--- config.mk ---
export PLATFORM = asap7
export DESIGN_NAME = byte_assembler
export DESIGN_NICKNAME = d
export VERILOG_FILES = /design/src/rtl/asm_pkg.sv /design/src/rtl/shift_in_reg.sv /design/src/rtl/byte_assembler.sv
export SDC_FILE = /design/constraint.sdc
export NUM_CORES = 1
export LEC_CHECK = 0
export ABC_AREA = 1
export ABC_CLOCK_PERIOD_IN_PS = 230
export BUFFER_PORTS_ARGS = -buffer_cell BUFx2_ASAP7_75t_R
export CORE_MARGIN = 1.5
export CORE_UTILIZATION = 50
export CORNER = BC
export CTS_CLUSTER_DIAMETER = 25
export DETAILED_ROUTE_END_ITERATION = 10
export PLACE_DENSITY_LB_ADDON = 0.2
export SYNTH_ARGS = -nofsm -noshare
export SYNTH_HDL_FRONTEND = slang
export SYNTH_SLANG_ARGS = --single-unit
--- constraint.sdc ---
# times in ps, capacitances in fF
create_clock -name clk -period 230 [get_ports clk]
set_input_delay 34.5 -clock clk [delete_from_list [all_inputs] [get_ports clk]]
set_output_delay 34.5 -clock clk [all_outputs]
set_load 1 [all_outputs]
--- src/rtl/asm_pkg.sv ---
// Shared definitions for the serial byte assembler.
//   state_t      : assembler state enumeration (IDLE, SHIFT, PARITY, LOAD)
//   PAR_EVEN/ODD : parity-mode constants for the PARITY_ODD parameter
//   expected_parity : parity bit a sender must append to a given payload XOR
package asm_pkg;

    typedef enum logic [1:0] {
        IDLE   = 2'd0,
        SHIFT  = 2'd1,
        PARITY = 2'd2,
        LOAD   = 2'd3
    } state_t;

    localparam int PAR_EVEN = 0;
    localparam int PAR_ODD  = 1;

    // payload_xor is the XOR of all payload bits; odd parity inverts it.
    function automatic logic expected_parity(input logic payload_xor, input logic odd_mode);
        return payload_xor ^ odd_mode;
    endfunction

endpackage

--- src/rtl/shift_in_reg.sv ---
// LSB-first serial shift register with a saturating bit counter.
//   clk, rst       : clock, asynchronous active-high reset
//   i_clear        : clear shift register and counter (frame start)
//   i_shift        : accept i_bit this cycle
//   i_bit          : serial data bit
//   o_shreg        : current shift register contents
//   o_shreg_next   : contents after shifting i_bit in (for same-edge capture)
//   o_last         : the next accepted bit completes the payload
module shift_in_reg #(
    parameter int WIDTH = 8
) (
    input  logic             clk,
    input  logic             rst,
    input  logic             i_clear,
    input  logic             i_shift,
    input  logic             i_bit,
    output logic [WIDTH-1:0] o_shreg,
    output logic [WIDTH-1:0] o_shreg_next,
    output logic             o_last
);

    localparam int CW = $clog2(WIDTH + 1);

    logic [WIDTH-1:0] r_shreg;
    logic [CW-1:0]    r_count;
    logic [WIDTH-1:0] w_shreg_next;

    // New bit enters at the MSB so the first bit received ends up at bit 0.
    assign w_shreg_next = (r_shreg >> 1) | ({{(WIDTH-1){1'b0}}, i_bit} << (WIDTH - 1));

    always_ff @(posedge clk or posedge rst) begin
        if (rst) begin
            r_shreg <= '0;
            r_count <= '0;
        end else if (i_clear) begin
            r_shreg <= '0;
            r_count <= '0;
        end else if (i_shift && (r_count != CW'(WIDTH))) begin
            // Counter saturates at WIDTH rather than wrapping.
            r_shreg <= w_shreg_next;
            r_count <= r_count + 1'b1;
        end
    end

    assign o_shreg      = r_shreg;
    assign o_shreg_next = w_shreg_next;
    assign o_last       = (r_count == CW'(WIDTH - 1));

endmodule

--- src/rtl/byte_assembler.sv ---
// Serial-to-parallel word assembler with optional parity check.
//   clk       : clock, all state changes on rising edge
//   rst       : asynchronous active-high reset
//   start     : begin (or restart) a frame
//   bit_in    : serial data bit, LSB first
//   bit_valid : qualifies bit_in
//   abort     : cancel the current frame (highest priority)
//   data      : assembled word, held between loads
//   ena       : one-cycle load strobe for the downstream register
//   busy      : state is not IDLE
//   par_err   : sticky parity failure, cleared when a start is accepted
module byte_assembler
    import asm_pkg::*;
#(
    parameter int WIDTH      = 8,
    parameter int PARITY_EN  = 1,
    parameter int PARITY_ODD = PAR_EVEN
) (
    input  logic             clk,
    input  logic             rst,
    input  logic             start,
    input  logic             bit_in,
    input  logic             bit_valid,
    input  logic             abort,
    output logic [WIDTH-1:0] data,
    output logic             ena,
    output logic             busy,
    output logic             par_err
);

    state_t           r_state;
    logic [WIDTH-1:0] r_data;
    logic             r_ena;
    logic             r_par_err;

    logic [WIDTH-1:0] w_shreg;
    logic [WIDTH-1:0] w_shreg_next;
    logic             w_last;
    logic             w_clear;
    logic             w_shift;
    logic             w_par_exp;

    // Start is accepted from IDLE unconditionally and from SHIFT/PARITY
    // unless abort wins; LOAD ignores start.
    assign w_clear = (r_state == IDLE && start) ||
                     ((r_state == SHIFT || r_state == PARITY) && start && !abort);
    assign w_shift = (r_state == SHIFT) && bit_valid && !abort && !start;
    assign w_par_exp = expected_parity(^w_shreg, PARITY_ODD != PAR_EVEN);

    shift_in_reg #(
        .WIDTH (WIDTH)
    ) u_shift (
        .clk          (clk),
        .rst          (rst),
        .i_clear      (w_clear),
        .i_shift      (w_shift),
        .i_bit        (bit_in),
        .o_shreg      (w_shreg),
        .o_shreg_next (w_shreg_next),
        .o_last       (w_last)
    );

    always_ff @(posedge clk or posedge rst) begin
        if (rst) begin
            r_state   <= IDLE;
            r_data    <= '0;
            r_ena     <= 1'b0;
            r_par_err <= 1'b0;
        end else begin
            r_ena <= 1'b0;
            case (r_state)
                IDLE: begin
                    if (start) begin
                        r_state   <= SHIFT;
                        r_par_err <= 1'b0;
                    end
                end
                SHIFT: begin
                    if (abort) begin
                        r_state <= IDLE;
                    end else if (start) begin
                        r_state   <= SHIFT;
                        r_par_err <= 1'b0;
                    end else if (bit_valid && w_last) begin
                        if (PARITY_EN != 0) begin
                            r_state <= PARITY;
                        end else begin
                            // Capture including the bit arriving on this edge.
                            r_state <= LOAD;
                            r_ena   <= 1'b1;
                            r_data  <= w_shreg_next;
                        end
                    end
                end
                PARITY: begin
                    if (abort) begin
                        r_state <= IDLE;
                    end else if (start) begin
                        r_state   <= SHIFT;
                        r_par_err <= 1'b0;
                    end else if (bit_valid) begin
                        if (bit_in != w_par_exp) begin
                            r_state   <= IDLE;
                            r_par_err <= 1'b1;
                        end else begin
                            r_state <= LOAD;
                            r_ena   <= 1'b1;
                            r_data  <= w_shreg;
                        end
                    end
                end
                LOAD: begin
                    r_state <= IDLE;
                end
                default: begin
                    r_state <= IDLE;
                end
            endcase
        end
    end

    // Abort arriving during LOAD must still suppress the strobe, which is
    // only possible by gating the registered strobe with the live input.
    assign ena     = r_ena && !abort;
    assign data    = r_data;
    assign busy    = (r_state != IDLE);
    assign par_err = r_par_err;

endmodule

* Word level (Yosys, flattened, before mapping)
Index checks and enable logic that the tools add are counted. W data, S select, Z words.
Operators by class: bitwise operators 4, multiplexer cells 25, reduce and logical (&&, ||, !) cells 21, add/sub/neg operators 1, equal/unequal tests 13
Operators with widths (number):
- $mux W2 | 8
- $mux W8 | 2
- $mux W1 | 11
- $reduce_and A5 Y1 | 2
- $logic_and A1 B1 Y1 | 9
- $mux W4 | 2
- $ne A4 B4 Y1 const B | 2
- $or A7 B8 Y8 | 1
- $pmux W2 S4 | 1
- $reduce_xor A8 Y1 | 1
- $ne A2 B2 Y1 const B | 3
- $add A4 B1 Y4 const B | 1
- $eq A2 B2 Y1 const B | 2
- $eq A4 B3 Y1 const B | 1
- $ne A4 B3 Y1 const B | 1
- $reduce_bool A2 Y1 | 2
- $ne A3 B2 Y1 const B | 1
- $ne A3 B3 Y1 const B | 1
- $not A1 Y1 | 3
- $pmux W1 S3 | 1
- $reduce_and A3 Y1 | 1
- $reduce_bool A3 Y1 | 1
- $eq A2 B1 Y1 const B | 1
- $logic_not A1 Y1 | 2
- 3 further kinds | 4
Word-level totals: output and inout bits 11, flip-flop bits (word level) 24

* Longest topological paths before layout
Gate-level depths: netlist of the first run.
depth after elaboration 7, depth in mapped cells 10

* Modules after synthesis
A second synthesis of the first run with hierarchy kept.
Unflattened totals: cell total of the unflattened synthesis 206, area total of the unflattened synthesis 26.521 µm²
Modules (own cells, without submodules):
- byte_assembler | times used 1, area each 15.878 µm², cells an instance 121
- shift_in_reg | times used 1, area each 10.643 µm², cells an instance 85

* Worst setup path before layout of the first run
OpenSTA, ideal clock, no wires.
path kind reg-to-reg, start point register u_shift.r_shreg[3], in the netlist u_shift.o_shreg[3], end point register r_data[0], in the netlist data[0], data required time 215.0 ps, buffers on the path 0, data arrival time 191.9 ps, stages on the path, launching flop included 8, path slack 23.1 ps, period minus slack after synthesis 206.9 ps, setup time 15.0 ps, path through DFFASRHQNx1 > XOR2x2 > XOR2x2 > NAND2x1 > AOI21x1 > OAI21x1 > OAI21x1 > NAND2x2
Between the ends: longest elaborated chain between the ends 4
Ends and longest elaborated chain:
- start: declaration | line shift_in_reg.sv:24 | logic [WIDTH-1:0] r_shreg;
- start signal: assignment | line shift_in_reg.sv:40 | r_shreg <= w_shreg_next;
- $reduce_xor A8 Y1 | line byte_assembler.sv:48 | assign w_par_exp = expected_parity(^w_shreg, PARITY_ODD != PAR_EVEN);
- $ne A1 B1 Y1 | line byte_assembler.sv:102 | if (bit_in != w_par_exp) begin
- $not A1 Y1 (no source line)
- $reduce_and A5 Y1 (no source line)
- end signal: assignment | line byte_assembler.sv:91 | r_data <= w_shreg_next;
- end signal: assignment | line byte_assembler.sv:108 | r_data <= w_shreg;
- end: declaration | line byte_assembler.sv:32 | logic [WIDTH-1:0] r_data;
Every way passes these cells. A chain may end at the register's enable or synchronous reset.

* Worst setup path in the final report of the first run
start point register u_shift.r_shreg[3], in the netlist u_shift.o_shreg[3], end point register r_data[5], in the netlist data[5]
Same word-level chain as after synthesis.

==> results of run 1 <==
[area by class of cell]
cell class | count | area (um2)
clock buffers | 3 | 0.2187
fillers | 252 | 18.66
inverters | 34 | 1.487
multi-input cells | 107 | 12.73
flip-flops and latches | 24 | 9.098
well taps | 50 | 1.458
tie cells | 24 | 1.050
repair buffers | 23 | 1.954
[power breakdown]
group	total, W	leakage, nW	internal [W]	switching, W
Clock	0.0000640	0.130	0.0000180	0.0000460
Sequential	0.000142	2.44	0.000123	0.0000189
Combinational	0.000197	11.3	0.0000799	0.000117
[flip-flops by register name, summed over array words and instances, names as in the netlist]
name,cells
data,8
u_shift.o_shreg,8
u_shift.r_count,4
r_state,2
par_err,1
r_ena,1
[cells in the final DEF (no fill, tap or decap)]
cell type and instances:
AOI21x1 6, BUFx3 4, AOI22x1 1, DFFASRHQNx1 24, INVx1 34, AO21x1 3
AO22x1 9, TIEHIx1 24, NAND2x1 11, BUFx6f 3, OAI21x1 15, BUFx2 19
OR4x1 1, XOR2x2 10, NAND2x2 9, XNOR2x2 2, AND2x2 4, AND3x1 4
NOR2x1 18, OA21x2 2, AO221x1 1, NAND3x1 11
[per-stage QoR]
stage                     power [W]  instance area [um2]  hold slack (ps)  setup WS, ps  std cells
final                     0.0004023                27.99            19.64         22.27        265
after global routing      0.0004169                27.99            19.35         16.82        265
after CTS                 0.0004013                27.56            19.32         6.212        262
after detailed placement  0.0003395                27.34            46.57         10.01        259
after global placement    0.0003366                27.34            45.91         12.66        259
after floorplan           0.0003191                25.06            45.77         23.09        197
[worst max-delay path, cell delays in order, from the launching register on]
cell,delay [ps]
DFFASRHQNx1,59
XOR2x2,38
XOR2x2,24
NAND2x1,10
AOI21x1,10
OAI21x1,16
BUFx6f,18
OAI21x1,11
NAND2x2,10
[worst paths after layout]
path	start	endpoint	slack (ps)	cells after the start
min reg2reg	data[7]$_DFFE_PP0P_	data[7]$_DFFE_PP0P_	47	3
max reg2reg	u_shift.o_shreg[3]$_DFFE_PP0P_	data[5]$_DFFE_PP0P_	22	8
max	u_shift.o_shreg[3]$_DFFE_PP0P_	data[5]$_DFFE_PP0P_	22	8
min in group asynchronous	rst	u_shift.r_count[0]$_DFFE_PP0P_	33	2
min	bit_in	u_shift.o_shreg[7]$_DFFE_PP0P_	20	2
max in group asynchronous	rst	u_shift.o_shreg[1]$_DFFE_PP0P_	174	2
[cell families (layout without fill, tap and decap cells)]
kind of cell,after synthesis,in the layout,synth area share
other,1,24,0.001818
AND/OR/NAND/NOR,58,58,0.2667
XOR/XNOR,12,12,0.08000
AO/OA/AOI/OAI,37,37,0.1824
flip-flops,24,24,0.3782
buffers and inverters,42,60,0.09091
[per-layer routing]
layer	up-vias	wire length, um
M1	603	-
M2	845	151
M3	74	200
M4	16	30
M5	0	12
M6	0	0
M7	-	0
[cell usage after synthesis, drive strengths merged, types with 2 or more instances]
| cell | n | area share |
|---|---|---|
| AND2 | 4 | 0.015 |
| AND3 | 4 | 0.015 |
| AO21 | 3 | 0.011 |
| AO22 | 9 | 0.049 |
| AOI21 | 6 | 0.029 |
| BUF | 8 | 0.029 |
| DFFASRHQN | 24 | 0.38 |
| INV | 34 | 0.062 |
| NAND2 | 20 | 0.095 |
| NAND3 | 11 | 0.073 |
| NOR2 | 18 | 0.065 |
| OA21 | 2 | 0.0085 |
| OAI21 | 15 | 0.073 |
| XNOR2 | 2 | 0.013 |
| XOR2 | 10 | 0.067 |
[what timing repair did]
action | CTS | global route
hold buffers | 0 | 0
setup endpoints to repair | 0 | 4
setup buffers | 0 | 3
==> impl_metrics.yaml, run 1 <==
pwr:
  irDropWorstVdd_uv: 3443
  power_density_nw_per_um2: 14370
  power_leakage_nw: 13.90
synth:
  ys_warn_count: 1
  synth-async-reset-ratio: 1.000
  syn_inst: 174
  netlist_area_um2: 24.06
  synth_seq_cells: 24
  ys_types: 22
  syn_avg_cell_area_um2: 0.1383
  ys.flop_type: "DFFASRHQNx1"
  ys_seq_area_frac: 0.3782
layout:
  final_core_util: 0.6000
  nNetsFinal: 223
  area_growth_syn_to_layout_pct: 16.36
  diodes: 0
  drive_above_1_share: 0.2465
routing:
  routed_wl_um: 394
  drt-pass1-iter-count: 2
  vias: 1538
  drc_errors: 0
  wl_per_cell_um: 1.487
  ant_nets: 0
  drt_iter0_markers: 47
  viasPerCell: 5.804
clock_tree:
  clkTransAtPathRegs_ps: 29
  cts_buffer_depth: 2
  root_buffer: "BUFx2"
  cts_htree_levels: 1
  clock_latency_ps: 36
  clock_sinks: 24
  cts_tree: "done"
  post_cts_resized: 0
  cts_buffers: 3
grt:
  grt.total_usage: 0.05113
  grt_overflow: 0
  grt_max_degree: 25
  top_usage_layer: "M2"
  grt_pass1_vias: 1494
  use_m2: 0.1121
  grt_use_m3: 0.1050
  grt_first_pass_wirelength_um: 653
  grt_use_m4: 0.01438
sta:
  fin_crit_sh: 0.9032
  skew_ps: 3.202
  fmax_mhz: 4814
  final-setup-viol-count: 0
  finalHoldViolCount: 0
  slew_violations: 0
  tightestPinTransition_ps: 151.1
  tns_ps: 0
  rsz0062_at_grt: "false"
  max_slew_margin: 0.5279
  final.min_clock_period_ps: 207.7
die:
  io_pins: 17
  rows: 25
  die_h_um: 9.936
  die_x_um: 9.936
  initial_core_util: 0.5156
  core_um2: 46.66
  die_area_um2: 98.72
hold_path:
  hp-class: "input port to flop"
critical_path:
  cp-start-kind: "flop"
  worst_setup_path_end_kind: "flop"
  critPathMaxFanout: 6
  critPathKind: "flop to flop"
  required_ps: 256
  arrival_ps: 233
outcome:
  status: "complete, no violations"
placement:
  gp_congestion: 0.4904
  io_buffers: 16
  hpwl_um: 314
job:
  maxCapViolCount: 0
No activity file was read; power rests on OpenSTA's default activity.
==> run 2, diff against run 1 <==
--- a/config.mk
+++ b/config.mk
@@ -9,7 +9,7 @@
 export ABC_CLOCK_PERIOD_IN_PS = 230
 export BUFFER_PORTS_ARGS = -buffer_cell BUFx2_ASAP7_75t_R
 export CORE_MARGIN = 1.5
-export CORE_UTILIZATION = 50
+export CORE_UTILIZATION = 30
 export CORNER = BC
 export CTS_CLUSTER_DIAMETER = 25
 export DETAILED_ROUTE_END_ITERATION = 10
==> run 2 against run 1 <==
Sequential power about the same. Die area increased by 45%. Clock power increased by 2%. Sequential share of layout area decreased by 0.27 points. Clock skew decreased by 0.16 ps. Critical endpoint is now data[6]$_DFFE_PP0P_. Global-route usage decreased by 1.4 points.
==> impl_metrics.yaml, run 2 (synthesized netlist as in run 1, its figures left out) <==
die:
  initial_core_util: 0.3125
  io_pins: 17
  die_x_um: 11.95
  rows: 32
  core_um2: 76.98
  die_area_um2: 142.9
  die_h_um: 11.95
pwr:
  irDropWorstVdd_uv: 2399
  p_sw_w: 0.0001818
  switching_share: 0.4534
  comb_power_share: 0.485
  power_density_nw_per_um2: 14210
  power_leakage_nw: 13.46
  p_int_w: 0.0002192
  p_seq_frac: 0.352
  clkPwrFrac: 0.163
routing:
  vias: 1525
  wl_m4_um: 16
  routed_wl_um: 399
  ant_nets: 0
  viasPerCell: 5.466
  wl_per_cell_um: 1.430
  wl_m2_um: 183
  drt_iter0_markers: 59
  m3_length_um: 185
  drc_errors: 0
  drt-pass1-iter-count: 2
clock_tree:
  cts_buffer_depth: 2
  post_cts_resized: 0
  ctsHoldBuffers: 0
  cts_buffers: 3
  cts_tree: "done"
  root_buffer: "BUFx2"
  clock_latency_ps: 36
  clock_sinks: 24
  postCtsSetupRepairBufs: 0
  clkTransAtPathRegs_ps: 29
  cts_htree_levels: 1
placement:
  io_buffers: 16
  place_area_um2: 28.01
  hpwl_um: 313.2
  preCtsSetupSlack_ps: 18.55
  gp_congestion: 0.5097
sta:
  tightestPinTransition_ps: 157.6
  fin_ws_ps: 13.49
  max_slew_margin: 0.5075
  fin_crit_sh: 0.9414
  skew_ps: 3.038
  final.min_clock_period_ps: 216.5
  rsz0062_at_grt: "false"
  fmax_mhz: 4619
  slew_violations: 0
  tns_ps: 0
  final-setup-viol-count: 0
  finalHoldViolCount: 0
critical_path:
  path_buf_inv: 0
  cp_top_family: "compound AO/OA/AOI/OAI gates"
  required_ps: 254
  worst_setup_path_end_kind: "flop"
  crit_chain: "XOR2x2 -> XOR2x2 -> NAND2x1 -> AOI21x1 -> OAI21x1 -> OAI21x1 -> NAND2x2"
  critPathMaxFanout: 10
  path_depth: 7
  arrival_ps: 240
  slowest_delay_ps: 53
  reg2reg_depth: 7
  cp-start-kind: "flop"
  critPathKind: "flop to flop"
  crit_slowest_cell: "DFFASRHQNx1"
layout:
  diodes: 0
  fin_area_um2: 28.23
  area_growth_syn_to_layout_pct: 17.33
  layout_common_cells: "INVx1, DFFASRHQNx1, TIEHIx1, BUFx2, NOR2x1"
  layout_commonest_cell: "INVx1"
  nNetsFinal: 223
  drive_above_1_share: 0.2465
grt:
  grt_max_degree: 25
  grt_pass1_vias: 1441
  grt.total_usage: 0.03725
  grt_overflow: 0
  grt_first_pass_wirelength_um: 684
outcome:
  status: "complete, no violations"
hold_path:
  hp-class: "input port to flop"
  hold-path-cell-count: 2
job:
  maxCapViolCount: 0
==> run 2: cell types whose count changed in the layout (fill, tap and decap cells not counted) <==
cell and change:
BUFx3 +3, BUFx6f -3
==> run 2: worst paths after layout <==
| check | start | endpoint | slack (ps) |
|---|---|---|---|
| max | u_shift.o_shreg[2]$_DFFE_PP0P_ | data[6]$_DFFE_PP0P_ | 13 |
| min | bit_in | u_shift.o_shreg[7]$_DFFE_PP0P_ | 21 |
| max reg2reg | u_shift.o_shreg[2]$_DFFE_PP0P_ | data[6]$_DFFE_PP0P_ | 13 |
| min reg2reg | data[4]$_DFFE_PP0P_ | data[4]$_DFFE_PP0P_ | 47 |
| max in group asynchronous | rst | u_shift.o_shreg[1]$_DFFE_PP0P_ | 171 |
| min in group asynchronous | rst | par_err$_DFFE_PP0P_ | 32 |
==> run 2: per-layer routing <==
metal	GRT usage	share of wire	vias to the layer above
M3	0.06913	0.46	43
M5	0.01149	0.035	0
M4	0.01002	0.040	14
M2	0.09155	0.46	865
M6	0	0	0
M7	0	0	-
M1	-	-	603
==> run 2: layout make-up <==
| class | count | area (um2) |
|---|---|---|
| clock buffer | 3 | 0.2187 |
| fill | 413 | 48.76 |
| inverter | 34 | 1.487 |
| multi-input combinational | 107 | 12.73 |
| sequential | 24 | 9.098 |
| tap | 64 | 1.866 |
| tie | 24 | 1.050 |
| timing repair buffer | 23 | 1.779 |
==> run 2: power groups by stage <==
stage | Clock (W) | Sequential, W | Combinational, W
6_report | 0.0000653 | 0.000141 | 0.000195
3_5_place_dp | 0 | 0.000145 | 0.000196
5_1_grt | 0.0000730 | 0.000143 | 0.000206
2_1_floorplan | 0 | 0.000135 | 0.000184
4_1_cts | 0.0000684 | 0.000141 | 0.000196
3_3_place_gp | 0 | 0.000145 | 0.000196
==> run 2: worst reg2reg max path: stages, from the launching register on <==
cell and delay (ps):
DFFASRHQNx1 53, XOR2x2 34, XOR2x2 24, NAND2x1 11, AOI21x1 9, OAI21x1 41
OAI21x1 20, NAND2x2 12
==> run 2: metrics by stage <==
step	power, W	hold slack, ps	utilization	cells
2_1_floorplan	0.0003191	45.77	-	197
3_3_place_gp	0.0003407	46.36	0.3638	276
3_5_place_dp	0.0003403	46.53	0.3638	276
4_1_cts	0.0004062	19.86	0.3667	279
5_1_grt	0.0004217	19.82	0.3667	279
6_report	0.0004010	21.40	0.3667	279
==> run 3, diff against run 2 <==
--- a/config.mk
+++ b/config.mk
@@ -8,6 +8,8 @@
 export ABC_AREA = 1
 export ABC_CLOCK_PERIOD_IN_PS = 230
 export BUFFER_PORTS_ARGS = -buffer_cell BUFx2_ASAP7_75t_R
+export CELL_PAD_IN_SITES_DETAIL_PLACEMENT = 1
+export CELL_PAD_IN_SITES_GLOBAL_PLACEMENT = 1
 export CORE_MARGIN = 1.5
 export CORE_UTILIZATION = 30
 export CORNER = BC
@@ -16,4 +18,6 @@
 export PLACE_DENSITY_LB_ADDON = 0.2
 export SYNTH_ARGS = -nofsm -noshare
 export SYNTH_HDL_FRONTEND = slang
+export SYNTH_HIERARCHICAL = 1
+export SYNTH_MINIMUM_KEEP_SIZE = 0
 export SYNTH_SLANG_ARGS = --single-unit
==> run 3 against run 2 <==
Routed wire length grew 7.3%. Area after synthesis grew 7.8%. Die area grew 5.8%. Global-route usage is essentially flat. Via count grew 3.9%. Critical endpoint is now data[1]$_DFFE_PP0P_. Setup slack lost 0.45 ps. Largest power group unchanged. Critical path depth grew 1. Non-clock buffer count grew 5. Clock power is essentially flat.
==> impl_metrics.yaml, run 3 <==
layout:
  fill_cells: 515
  multi_input_area_um2: 14.32
  final_core_util: 0.3720
  seq_area_um2: 9.098
  nNetsFinal: 254
  layout_common_cells: "INVx1, NAND2x1, DFFASRHQNx1, TIEHIx1, NOR2x1"
  drive_above_1_share: 0.2358
  area_growth_syn_to_layout_pct: 17.99
  diodes: 0
sta:
  slew_violations: 0
  final-setup-viol-count: 0
  fin_crit_sh: 0.9433
  rsz0062_at_grt: "false"
  final.min_clock_period_ps: 217.0
  tightestPinTransition_ps: 80.44
  tns_ps: 0
  finalHoldViolCount: 0
  fmax_mhz: 4609
  max_slew_margin: 0.7486
  skew_ps: 3.318
  timing.hold.ws_ps: 9.842
synth:
  syn_avg_cell_area_um2: 0.1310
  ys_warn_count: 33
  syn_inst: 198
  netlist_area_um2: 25.94
routing:
  ant_nets: 0
  wl_m4_um: 13
  drt_iter0_markers: 28
  vias: 1585
  routed_wl_um: 428
  m3_length_um: 202
  drc_errors: 0
  wl_per_cell_um: 1.372
  drt-pass1-iter-count: 3
  viasPerCell: 5.080
  wl_m2_um: 200
placement:
  io_buffers: 16
  gp_congestion: 0.5195
  hpwl_um: 363.4
critical_path:
  critPathKind: "flop to flop"
  slowest_delay_ps: 43
  required_ps: 253
  arrival_ps: 240
  crit_chain: "INVx1 -> XNOR2x1 -> NOR2x1 -> OAI21x1 -> AOI21x1 -> OAI21x1 -> OAI21x1 -> NAND2x2"
  path_buf_inv: 1
  cp_top_family: "compound AO/OA/AOI/OAI gates"
  critPathMaxFanout: 9
  worst_setup_path_end_kind: "flop"
  crit_slowest_cell: "DFFASRHQNx1"
  cp_common_cell: "OAI21x1"
  reg2reg_setup_slack_ps: 13
  cp-start-kind: "flop"
grt:
  grt.total_usage: 0.03721
  grt_overflow: 0
  grt_first_pass_wirelength_um: 736
  grt_max_degree: 13
  grt_pass1_vias: 1568
pwr:
  power_leakage_nw: 15.52
  irDropWorstVdd_uv: 2595
  power_density_nw_per_um2: 11630
outcome:
  status: "complete, no violations"
die:
  io_pins: 17
  rows: 33
  die_x_um: 12.30
  die_h_um: 12.30
  core_um2: 82.27
  initial_core_util: 0.3153
  die_area_um2: 151.2
clock_tree:
  cts_buffers: 3
  cts_htree_levels: 1
  clock_latency_ps: 36
  post_cts_resized: 0
  root_buffer: "BUFx2"
  cts_buffer_depth: 2
  postCtsSetupRepairBufs: 0
  clock_sinks: 24
  cts_tree: "done"
  ctsHoldBuffers: 0
  clkTransAtPathRegs_ps: 30
hold_path:
  hp-class: "input port to async pin"
job:
  maxCapViolCount: 0
-- run 3: changes by cell type in the layout (fill, tap and decap cells not counted), sizes merged, moves of 2 or more --
cell,before,now
AND3,4,2
AO22,9,0
AOI21,6,8
BUF,26,31
INV,34,39
NAND2,20,45
NOR2,18,22
NOR3,0,2
OAI21,15,17
XOR2,10,6
-- run 3: final timing paths --
check                                                from                              to  cells past startpoint
max reg2reg                u_shift/o_shreg[2]$_DFFE_PP0P_             data[1]$_DFFE_PP0P_                      8
max                        u_shift/o_shreg[2]$_DFFE_PP0P_             data[1]$_DFFE_PP0P_                      8
min reg2reg                           par_err$_DFFE_PP0P_             par_err$_DFFE_PP0P_                      1
min in group clk                                   bit_in  u_shift/o_shreg[7]$_DFFE_PP0P_                      3
max in group asynchronous                             rst                 r_ena$_DFF_PP0_                      2
min                                                   rst  u_shift/o_shreg[6]$_DFFE_PP0P_                      2
-- run 3: cell type report --
type | count | share of cell area
well taps | 66 | 0.06289
flip-flops and latches | 24 | 0.2973
repair buffers | 28 | 0.07242
inverters | 39 | 0.05812
multi-input cells | 128 | 0.4678
clock buffers | 3 | 0.007146
tie cells | 24 | 0.03430
-- run 3: where the power goes --
group          internal (W)  switching, W  leakage [nW]
combinational     0.0000620      0.000107          13.0
sequential         0.000110     0.0000114          2.42
clock             0.0000180     0.0000474         0.130
total              0.000190      0.000166          15.5
-- run 3: metal layers --
metal | global-route usage | share of wire
M2 | 0.08929 | 0.47
M3 | 0.07027 | 0.47
M4 | 0.01005 | 0.030
M5 | 0.01144 | 0.028
M6 | 0 | 0
M7 | 0 | 0
-- run 3: per-stage QoR --
| step | cell area (um2) | total power, W | instances | worst slack, ps |
|---|---|---|---|---|
| 3_5_place_dp | 30.38 | 0.0002956 | 309 | 18.24 |
| 6_report | 30.60 | 0.0003558 | 312 | 13.04 |
| 2_1_floorplan | 26.90 | 0.0002638 | 220 | 7.521 |
| 4_1_cts | 30.60 | 0.0003612 | 312 | 13.56 |
| 3_3_place_gp | 30.38 | 0.0002966 | 309 | 19.18 |
| 5_1_grt | 30.60 | 0.0003740 | 312 | 2.973 |
